### config.mk
export PLATFORM = ihp-sg13g2
export DESIGN_NAME = pipelined_adder
export DESIGN_NICKNAME = d
export VERILOG_FILES = /design/src/rtl/pipelined_adder.sv
export SDC_FILE = /design/constraint.sdc
export NUM_CORES = 1
export LEC_CHECK = 0
export BUFFER_PORTS_ARGS = -buffer_cell sg13g2_buf_2
export CAP_MARGIN = 30
export CORE_ASPECT_RATIO = 1.1
export CORE_UTILIZATION = 45
export CTS_BUF_LIST = sg13g2_buf_4 sg13g2_buf_8
export DETAILED_ROUTE_END_ITERATION = 8
export PLACE_DENSITY = 0.66
export REMOVE_ABC_BUFFERS = 1
export SETUP_SLACK_MARGIN = 0.3
export SLEW_MARGIN = 10
export SYNTH_ARGS = -nofsm -noshare
export SYNTH_HDL_FRONTEND = slang
export SYNTH_SLANG_ARGS = --single-unit
### constraint.sdc
create_clock -name clk -period 6.7 [get_ports clk]
set_clock_uncertainty 0.15 [all_clocks]
set_input_delay 0.67 -clock clk [delete_from_list [all_inputs] [get_ports clk]]
set_output_delay 0.67 -clock clk [all_outputs]
set_load 0.01 [all_outputs]
### src/rtl/pipelined_adder.sv
// Pipelined WIDTH-bit adder/subtractor with valid/ready on both sides.
// The carry chain is cut into STAGES chunks; each stage resolves one chunk per cycle.
module pipelined_adder #(
  parameter int WIDTH  = 48,
  parameter int STAGES = 3
) (
  input  logic             clk,
  input  logic             rst_n,
  input  logic             in_valid,
  output logic             in_ready,
  input  logic [WIDTH-1:0] a,
  input  logic [WIDTH-1:0] b,
  input  logic             cin,
  input  logic             sub,
  output logic             out_valid,
  input  logic             out_ready,
  output logic [WIDTH:0]   out,
  output logic             ovf
);

  localparam int CW   = (WIDTH + STAGES - 1) / STAGES;
  localparam int LAST = STAGES - 1;

  if (WIDTH < 2 || STAGES < 1 || STAGES > WIDTH || (STAGES - 1) * CW >= WIDTH) begin : g_param_check
    $error("pipelined_adder: unsupported WIDTH/STAGES combination");
  end

  for (genvar k = 0; k < STAGES; k++) begin : g_stage
    localparam int LO = k * CW;
    localparam int HI = ((k + 1) * CW < WIDTH) ? (k + 1) * CW - 1 : WIDTH - 1;
    localparam int N  = HI - LO + 1;

    logic             v, c, m;
    logic [WIDTH-1:0] r;
    logic             rdy, nrdy;
    logic             pv, pc, pm;
    logic [WIDTH-1:0] pr, rn;
    logic [WIDTH-1:LO] pbx;
    logic [N:0]       sum;

    // Subtract is folded in at entry: b is inverted and the carry-in becomes !cin.
    if (k == 0) begin : g_head
      assign pv  = in_valid;
      assign pc  = cin ^ sub;
      assign pm  = sub;
      assign pr  = a;
      assign pbx = b ^ {WIDTH{sub}};
    end else begin : g_body
      assign pv  = g_stage[k-1].v;
      assign pc  = g_stage[k-1].c;
      assign pm  = g_stage[k-1].m;
      assign pr  = g_stage[k-1].r;
      assign pbx = g_stage[k-1].g_link.bx;
    end

    assign rdy = !v || nrdy;
    assign sum = {1'b0, pr[HI:LO]} + {1'b0, pbx[HI:LO]} + {{N{1'b0}}, pc};

    // r carries the resolved low chunks plus the still-untouched upper bits of a.
    always_comb begin
      rn        = pr;
      rn[HI:LO] = sum[N-1:0];
    end

    always_ff @(posedge clk or negedge rst_n) begin
      if (!rst_n) begin
        v <= 1'b0;
        c <= 1'b0;
        m <= 1'b0;
        r <= '0;
      end else if (rdy) begin
        v <= pv;
        if (pv) begin
          c <= sum[N];
          m <= pm;
          r <= rn;
        end
      end
    end

    if (k < STAGES - 1) begin : g_link
      logic [WIDTH-1:HI+1] bx;

      assign nrdy = g_stage[k+1].rdy;

      always_ff @(posedge clk or negedge rst_n) begin
        if (!rst_n) begin
          bx <= '0;
        end else if (rdy && pv) begin
          bx <= pbx[WIDTH-1:HI+1];
        end
      end
    end else begin : g_tail
      logic am, bm;

      assign nrdy = out_ready;

      always_ff @(posedge clk or negedge rst_n) begin
        if (!rst_n) begin
          am <= 1'b0;
          bm <= 1'b0;
        end else if (rdy && pv) begin
          am <= pr[WIDTH-1];
          bm <= pbx[WIDTH-1];
        end
      end
    end
  end

  assign in_ready  = g_stage[0].rdy;
  assign out_valid = g_stage[LAST].v;
  // bm is the effective (possibly inverted) b sign, so one overflow rule covers add and sub.
  assign out = {g_stage[LAST].c ^ g_stage[LAST].m, g_stage[LAST].r};
  assign ovf = (g_stage[LAST].g_tail.am == g_stage[LAST].g_tail.bm) &&
               (g_stage[LAST].r[WIDTH-1] != g_stage[LAST].g_tail.am);

endmodule

==> results of run 1 <==
[worst paths after layout]
kind	startpoint	end	cells past startpoint	slack, ps
worst max-delay path	sub	g_stage[0].c$_DFFE_PN0P_	17	3190
worst min-delay path	g_stage[0].r[2]$_DFFE_PN0P_	g_stage[0].r[2]$_DFFE_PN0P_	2	130
worst max register to register	g_stage[0].g_link.bx[16]$_DFFE_PN0P_	g_stage[1].r[30]$_DFFE_PN0P_	15	3990
worst min register to register	g_stage[0].r[2]$_DFFE_PN0P_	g_stage[0].r[2]$_DFFE_PN0P_	2	130
max in group asynchronous	rst_n	g_stage[0].r[0]$_DFFE_PN0P_	7	4470
min in group asynchronous	rst_n	g_stage[0].g_link.bx[47]$_DFFE_PN0P_	1	470
[cells by family after synthesis]
family,Yosys count,synth area share
buf+inv,95,0.0469
flops,203,0.507
xor+xnor,139,0.103
simple gates,303,0.128
compound gates,205,0.102
mux,122,0.113
[cell type report]
cell class | instances | area [um^2]
inverters | 20 | 111
repair buffers | 244 | 2050
flip-flops and latches | 203 | 9940
fillers | 2439 | 21200
clock buffers | 33 | 778
clock inverters | 1 | 10.9
multi-input cells | 769 | 8740
[report_power, final]
| group | switching [uW] | internal [uW] |
|---|---|---|
| clock network | 291 | 364 |
| registers | 172 | 2130 |
| logic | 389 | 442 |
[cell usage after synthesis]
| master | number | area (um^2) |
|---|---|---|
| dfrbpq_1 | 203 | 9940 |
| nand2_1 | 137 | 994 |
| mux2_1 | 122 | 2210 |
| o21ai_1 | 118 | 1070 |
| xnor2_1 | 101 | 1470 |
| buf_1 | 54 | 392 |
| a21oi_1 | 46 | 417 |
| nor2_1 | 45 | 327 |
| xor2_1 | 38 | 552 |
| nand2b_1 | 31 | 281 |
| a22oi_1 | 19 | 206 |
| and2_1 | 19 | 172 |
| inv_1 | 19 | 103 |
| nor2b_1 | 15 | 136 |
| buf_8 | 13 | 307 |
| nor3_1 | 13 | 118 |
| a221oi_1 | 12 | 174 |
| or2_1 | 12 | 109 |
| a21o_1 | 10 | 127 |
| nand3_1 | 9 | 81.6 |
| buf_4 | 7 | 102 |
| nor4_1 | 6 | 65.3 |
| and4_1 | 3 | 43.5 |
| nand3b_1 | 3 | 38.1 |
| or4_1 | 3 | 43.5 |
| nor3_2 | 2 | 32.7 |
| buf_2 | 1 | 9.07 |
| inv_2 | 1 | 7.26 |
| nand4_1 | 1 | 10.9 |
| nor4_2 | 1 | 21.8 |
| or2_2 | 1 | 10.9 |
| or3_1 | 1 | 12.7 |
| or3_2 | 1 | 14.5 |
[worst reg2reg max path: cells and delay by family, from the launching register on]
kind / cells / stage delay [ps]
AO/OA/AOI/OAI: 9 / 1420
XOR/XNOR: 1 / 90
flip-flops: 1 / 200
AND/OR/NAND/NOR: 5 / 710
[registers in the layout (all words and copies together), names as in the netlist]
register,flops
g_stage.r,144
g_stage.g_link.bx,48
g_stage.c,3
g_stage.m,3
g_stage.v,2
g_stage.g_tail.am,1
g_stage.g_tail.bm,1
out_valid,1
[per-layer routing]
layer | part of all wire | wire (um)
Metal4 | 0.011 | 368
Metal5 | 0.00042 | 14
Metal3 | 0.41 | 13800
Metal2 | 0.58 | 19500
[through the flow]
stage | std cells | setup WS (ps) | instance area (um^2) | util
4_1_cts | 1270 | 3210 | 21600 | 0.505
2_1_floorplan | 992 | 3060 | 18800 | -
3_3_place_gp | 1236 | 3050 | 20800 | 0.487
5_1_grt | 1270 | 2980 | 21600 | 0.505
6_report | 1270 | 3190 | 21600 | 0.505
3_5_place_dp | 1236 | 2920 | 20800 | 0.487
[layout by cell type (no fill, tap or decap), drive strengths merged]
| master | netlist | layout |
|---|---|---|
| and2 | 19 | 19 |
| xnor2 | 101 | 101 |
| nand4 | 1 | 1 |
| mux2 | 122 | 122 |
| or2 | 13 | 13 |
| inv | 20 | 21 |
| a22oi | 19 | 19 |
| nand2b | 31 | 31 |
| nor2b | 15 | 15 |
| or4 | 3 | 3 |
| or3 | 2 | 2 |
| nor3 | 15 | 15 |
| a21o | 10 | 10 |
| buf | 75 | 277 |
| nand3b | 3 | 3 |
| nor2 | 45 | 45 |
| o21ai | 118 | 118 |
| nand3 | 9 | 9 |
| a221oi | 12 | 12 |
| and4 | 3 | 3 |
| nor4 | 7 | 7 |
| nand2 | 137 | 137 |
| a21oi | 46 | 46 |
| dfrbpq | 203 | 203 |
| xor2 | 38 | 38 |
==> impl_metrics.yaml, run 1 <==
outcome:
  outcome: "complete, no violations"
detailed_routing:
  antenna_left: 0
  drc: 0
  vias: 7672
  wl_per_cell_um: 26.5
  drt-total-wl_um: 33700
  routed_via_density: 6.04
  drt_iter0_markers: 334
  drt_first_pass_iters: 5
cts:
  clockBufferDepth: 3
  clock_latency_ps: 270
  clock-sinks: 203
  postCtsSetupBuffers: 0
  holdBufCountCts: 0
  clockRootBuffer: "buf_8"
  cts_resized: 0
  clk_pin_slew_ps: 30
  cts_tree: "done"
  cts.htree.levels: 2
  cts_buffers: 31
synthesis:
  synth_seq_area_share: 0.507
  yosysUniqueCellTypes: 33
  syn_avg_cell_area_um2: 18.4
  synth_cells: 1067
  synth_warnings: 1
  synth_area_um2: 19600
  synth-seq-cells: 203
sta:
  drv_fanout: 0
  grt_setup_unrepaired: "false"
  whs_ps: 130
  worst_slew_pin_slew_ps: 397
  min_period_ps: 3510
  hold_viol: 0
  min_period_over_period: 0.524
  relSlewSlack: 0.842
  fmax_mhz: 285
  tns_ps: 0
  drv_slew: 0
  setup_viol: 0
setup_path:
  cp.arrival_ps: 3490
  worst-setup-path-type: "input port to register"
  crit_chain: "buf_2 > buf_1 > buf_1 > inv_2 > xnor2_1 > and2_1 > a21oi_1 > a221oi_1 > a221oi_1 > a221oi_1 > a22oi_1 > or4_1 > a221oi_1 > a22oi_1 > nor3_2 > a221oi_1 > a22oi_1"
  cp-start-kind: "input port"
  required_ps: 6680
  critPathSlowestCell: "a221oi_1"
  crit_buf_inv: 4
  worstSetupEndpointType: "register"
  crit_fanout: 8
  slowest_delay_ps: 260
  path_common_cell: "a221oi_1"
  critPathTopFamily: "compound AO/OA/AOI/OAI gates"
pwr:
  total_power_uw: 3790
  p_leak_uw: 1.45
  cellPowerDensity_nw_per_um2: 175
  max-vdd-ir-drop_mv: 2.00
floorplanning:
  core-area_um2: 42800
  tap_cells: 0
  chipHeight_um: 254
  start_util: 0.458
  ios: 154
  die_area_um2: 59400
  die_w_um: 234
  rows: 57
global_routing:
  grt_overflow: 0
  metal2_usage: 0.191
  antenna_found_initial: 0
  gr-usage-metal4: 0
  grtUsagemetal3: 0.111
  grt_pass1_vias: 7998
  grt_pass1_wl_um: 52900
  grt_use_total: 0.0737
  busiest_layer: "Metal2"
  grt_max_degree: 9
job:
  cap_viol_max_count: 0
cells_and_area:
  antenna-diode-count: 0
  nets: 1371
  layout-drive-gt1-share: 0.152
  area_growth_pct: 10.3
place:
  dp_hpwl_um: 27000
  gp_congestion: 0.514
  portBuffers: 153
min_path:
  hp-class: "register to register"
Power figures use the tool's default switching activity.
==> run 2, diff against run 1 <==
clock period = 3.5 ns   (was 6.7 ns; I/O delays follow)
==> run 2 against run 1 <==
Combinational power increased by 90%. Register-to-register slack worse by 3200 ps. Critical path depth down 1. Flip-flop and latch count stayed put. Via count is 0.38% lower. First-iteration DRC count rose by 9.9%. Core utilization rose by 0.085 points.
==> impl_metrics.yaml, run 2 (synthesis results as in run 1) <==
floorplanning:
  core-area_um2: 42800
  die_area_um2: 59400
  die_w_um: 234
  start_util: 0.458
  tap_cells: 0
  rows: 57
  chipHeight_um: 254
  ios: 154
min_path:
  hold_path_end: "g_stage[0].v$_DFFE_PN0P_"
  whs_path_depth: 2
  min_from: "in_valid"
  hp-class: "input port to register"
cells_and_area:
  final_common_cell: "dfrbpq_1"
  design_area_um2: 21700
  layout-drive-gt1-share: 0.155
  top_register: "g_stage.r"
  area_growth_pct: 10.5
  largest_reg_flops: 144
  top_regs: "g_stage.r (144), g_stage.g_link.bx (48)"
  n_fill_cell: 2407
  antenna-diode-count: 0
  nets: 1375
  final_cells: 1274
  final_cell_mix: "203 x dfrbpq_1, 157 x buf_2, 137 x nand2_1"
cts:
  cts.htree.levels: 2
  clock_latency_ps: 270
  cts_buffers: 31
  clk_pin_slew_ps: 30
  cts_resized: 0
  clockRootBuffer: "buf_8"
  clock-sinks: 203
  holdBufCountCts: 0
  postCtsSetupBuffers: 0
  cts_tree: "done"
  clockBufferDepth: 3
setup_path:
  r2r_cells: 15
  r2r-end: "g_stage[1].r[30]$_DFFE_PN0P_"
  critPathTopFamily: "compound AO/OA/AOI/OAI gates"
  cp.arrival_ps: 2930
  slowest_delay_ps: 250
  required_ps: 3490
  path_common_cell: "a221oi_1"
  regToRegSetupSlack_ps: 760
  crit_chain: "buf_2 > or2_1 > a221oi_1 > nor4_2 > buf_1 > o21ai_1 > a221oi_1 > a221oi_1 > a221oi_1 > a22oi_1 > or4_1 > a221oi_1 > a22oi_1 > nor3_2 > a221oi_1 > a22oi_1"
  critPathSlowestCell: "a221oi_1"
  cp-start-kind: "input port"
  worstSetupEndpointType: "register"
  crit_fanout: 8
  crit_buf_inv: 2
  cp.depth: 16
  regToRegStartpoint: "g_stage[0].g_link.bx[16]$_DFFE_PN0P_"
  worst-setup-path-type: "input port to register"
detailed_routing:
  vias: 7643
  drt_first_pass_iters: 4
  routed_via_density: 6.00
  wl_per_cell_um: 25.7
  drt_iter0_markers: 367
  antenna_left: 0
  drc: 0
  drt-total-wl_um: 32800
global_routing:
  grt_pass1_vias: 7832
  antenna_found_initial: 0
  grt_pass1_wl_um: 52100
  grt_overflow: 0
  grt_use_total: 0.0724
  grt_max_degree: 9
sta:
  grt_setup_unrepaired: "false"
  tns_ps: 0
  min_period_over_period: 0.839
  hold_viol: 0
  fmax_mhz: 341
  relSlewSlack: 0.841
  setup_ws_ps: 563
  drv_slew: 0
  min_period_ps: 2940
  drv_fanout: 0
  setup_viol: 0
  worst_slew_pin_slew_ps: 399
outcome:
  outcome: "complete, no violations"
pwr:
  max-vdd-ir-drop_mv: 4.53
  p_leak_uw: 1.45
  cellPowerDensity_nw_per_um2: 335
place:
  dp_cells: 1240
  placed_cell_area_um2: 20900
  portBuffers: 153
  gp_congestion: 0.521
  dp_hpwl_um: 26200
  dp_slack_ps: 328
job:
  cap_viol_max_count: 0
-- run 2: changes by cell type in the layout (fill, tap and decap cells not counted) --
cell	previous run	this run
buf_2	153	157
-- run 2: where the power goes --
| group | switching, uW | internal (uW) |
|---|---|---|
| Clock | 555 | 697 |
| Sequential | 331 | 4090 |
| Combinational | 733 | 849 |
| Total | 1620 | 5630 |
-- run 2: worst max-delay path by stage --
| stage | endpoint | from | slack, ps |
|---|---|---|---|
| 2_1_floorplan | g_stage[0].c$_DFFE_PN0P_ | out_ready | 180 |
| 3_3_place_gp | g_stage[0].r[14]$_DFFE_PN0P_ | sub | 400 |
| 3_5_place_dp | g_stage[0].r[14]$_DFFE_PN0P_ | sub | 330 |
| 4_1_cts | g_stage[0].c$_DFFE_PN0P_ | sub | 610 |
| 5_1_grt | g_stage[0].c$_DFFE_PN0P_ | sub | 390 |
| 6_report | g_stage[0].c$_DFFE_PN0P_ | sub | 560 |
-- run 2: cell type report --
type	instances	area [um^2]	share of cell area
clock buffers	33	778	0.0359
flip-flops and latches	203	9940	0.459
repair buffers	248	2080	0.0962
inverters	20	111	0.00511
clock inverters	1	10.9	0.000502
multi-input cells	769	8740	0.403
-- run 2: routing by layer --
layer | global-route usage | vias to the layer above | wire length, um
Metal5 | 0 | - | 0
Metal4 | 0.000579 | 0 | 364
Metal3 | 0.108 | 72 | 13600
Metal2 | 0.189 | 3377 | 18900
Metal1 | - | 4194 | -
-- run 2: worst reg2reg max path, stage delays in order (launching register included) --
cell	delay (ps)
dfrbpq_1	200
o21ai_1	130
a21o_1	160
nand3_1	90
a21oi_1	160
a21oi_1	140
o21ai_1	190
a221oi_1	180
or4_1	300
a221oi_1	170
nor3_1	140
o21ai_1	240
nand2_1	150
nand2_1	60
xnor2_1	90
o21ai_1	60
-- run 2: through the flow --
stage                util  power [uW]  hold slack, ps
floorplan               -        5500             112
global placement    0.488        6020             121
detailed placement  0.488        6060             124
CTS                 0.506        7320            80.3
global route        0.506        7630            59.2
finish              0.506        7250            98.0
==> run 3, diff against run 2 <==
clock period = 2.8 ns   (was 3.5 ns; I/O delays follow)
==> run 3 against run 2 <==
The flow now finishes with violations (negative setup slack). Flip-flop and latch count stayed put. Count of clock-buffer cells in the layout stayed put. Sequential power is 25% higher. Combinational power is 39% higher. Clock power is 26% higher. Worst hold slack worse by 61 ps. Worst setup slack worse by 680 ps. Sequential share of layout area is 2.9 points lower. Largest cell class unchanged.
==> impl_metrics.yaml, run 3 (synthesis results as in run 1) <==
floorplanning:
  die_w_um: 234
  rows: 57
  chipHeight_um: 254
  core-area_um2: 42800
  die_area_um2: 59400
  ios: 154
  tap_cells: 0
  start_util: 0.458
detailed_routing:
  drc: 0
  wl_metal4_um: 880
  routed_via_density: 5.91
  vias: 8388
  wl_per_cell_um: 25.2
  drt_iter0_markers: 464
  drt-total-wl_um: 35800
  wl_metal2_um: 20500
  drt_first_pass_iters: 4
  antenna_left: 0
  metal3_length_um: 14500
cts:
  cts_tree: "done"
  clockBufferDepth: 3
  holdBufCountCts: 0
  clock_latency_ps: 260
  clock-sinks: 203
  clk_pin_slew_ps: 30
  cts.htree.levels: 2
  cts_buffers: 31
  clockRootBuffer: "buf_8"
setup_path:
  r2r_cells: 32
  worstSetupEndpointType: "register"
  regToRegStartpoint: "g_stage[0].c$_DFFE_PN0P_"
  required_ps: 2790
  r2r-end: "g_stage[0].c$_DFFE_PN0P_"
  cp.arrival_ps: 2900
  crit_fanout: 4
  crit_buf_inv: 33
  critPathTopFamily: "buffers and inverters"
  regToRegSetupSlack_ps: 200
  worst-setup-path-type: "input port to register"
  slowest_delay_ps: 160
  path_common_cell: "buf_1"
  critPathSlowestCell: "xor2_1"
  cp-start-kind: "input port"
  cp.depth: 37
place:
  dp_hpwl_um: 26600
  placed_cell_area_um2: 21000
  portBuffers: 153
  gp_congestion: 0.514
outcome:
  violations: "negative setup slack"
  outcome: "finished with violations"
sta:
  setup_viol: 1
  relSlewSlack: 0.839
  setup_ws_ps: -115
  worst_slew_pin_slew_ps: 404
  drv_slew: 0
  grt_setup_unrepaired: "true"
  hold_viol: 0
  min_period_ps: 2920
  tns_ps: -115
  drv_fanout: 0
  min_period_over_period: 1.04
  fmax_mhz: 343
pwr:
  max-vdd-ir-drop_mv: 7.39
  cellPowerDensity_nw_per_um2: 402
  total_power_uw: 9290
  p_leak_uw: 1.38
cells_and_area:
  design_area_um2: 23100
  final_common_cell: "buf_1"
  final_cell_mix: "205 x buf_1, 201 x dfrbpq_1, 182 x buf_2"
  layout-drive-gt1-share: 0.187
  area_growth_pct: 18.0
  n_fill_cell: 2325
  top_register: "g_stage.r"
  antenna-diode-count: 0
  top_regs: "g_stage.r (144), g_stage.g_link.bx (48)"
  largest_reg_flops: 144
  nets: 1521
global_routing:
  grt_max_degree: 9
  grt_pass1_wl_um: 54300
  grt_overflow: 0
  grt_pass1_vias: 8298
  grt_use_total: 0.0757
  antenna_found_initial: 0
min_path:
  min_from: "in_valid"
  hold_path_end: "g_stage[0].v$_DFFE_PN0P_"
  whs_path_depth: 2
  hp-class: "input port to register"
job:
  cap_viol_max_count: 0
## run 3: what timing repair did
item	in CTS	in global routing
endpoints found under the setup margin	9	18
resized for setup	9	59
setup buffers	66	60
pin swaps	18	46
## run 3: metrics by stage
| stage | instances | utilization | hold slack [ps] | setup slack, ps |
|---|---|---|---|---|
| after floorplan | 992 | - | 112 | -451 |
| after global placement | 1260 | 0.491 | 121 | -13.8 |
| after detailed placement | 1260 | 0.491 | 126 | -92.3 |
| after CTS | 1360 | 0.523 | 13.7 | 280 |
| after global routing | 1420 | 0.540 | 2.23 | -247 |
| final | 1420 | 0.540 | 36.9 | -115 |
## run 3: per-layer routing
layer / track usage / share of wire / up-vias
Metal5: 0 / 0 / -
Metal4: 0.000507 / 0.025 / 0
Metal3: 0.114 / 0.40 / 156
Metal2: 0.196 / 0.57 / 3746
Metal1: - / - / 4486
## run 3: area by class of cell
type / instances / area, um^2 / area share
repair buffers: 394 / 3320 / 0.144
clock inverters: 1 / 10.9 / 0.000471
clock buffers: 33 / 778 / 0.0337
multi-input cells: 769 / 8960 / 0.387
flip-flops and latches: 203 / 9950 / 0.430
inverters: 20 / 111 / 0.00479
## run 3: worst register-to-register path, delay by kind of cell (launching register included)
| kind | cells | stage delay [ps] |
|---|---|---|
| AO/OA/AOI/OAI | 1 | 60 |
| buffers and inverters | 31 | 2040 |
| flip-flops | 1 | 200 |
## run 3: power breakdown
group,switching (uW),total (uW),internal [uW]
clock network,699,1570,871
logic,1000,2190,1190
registers,420,5530,5110
total,2120,9290,7170
## run 3: how the worst max path moves through the flow
| stage | from | end |
|---|---|---|
| 6_report | cin | g_stage[0].r[1]$_DFFE_PN0P_ |
| 5_1_grt | cin | g_stage[0].r[1]$_DFFE_PN0P_ |
| 4_1_cts | b[0] | g_stage[0].c$_DFFE_PN0P_ |
| 3_5_place_dp | a[0] | g_stage[0].c$_DFFE_PN0P_ |
| 3_3_place_gp | a[0] | g_stage[0].r[14]$_DFFE_PN0P_ |
| 2_1_floorplan | out_ready | g_stage[0].c$_DFFE_PN0P_ |
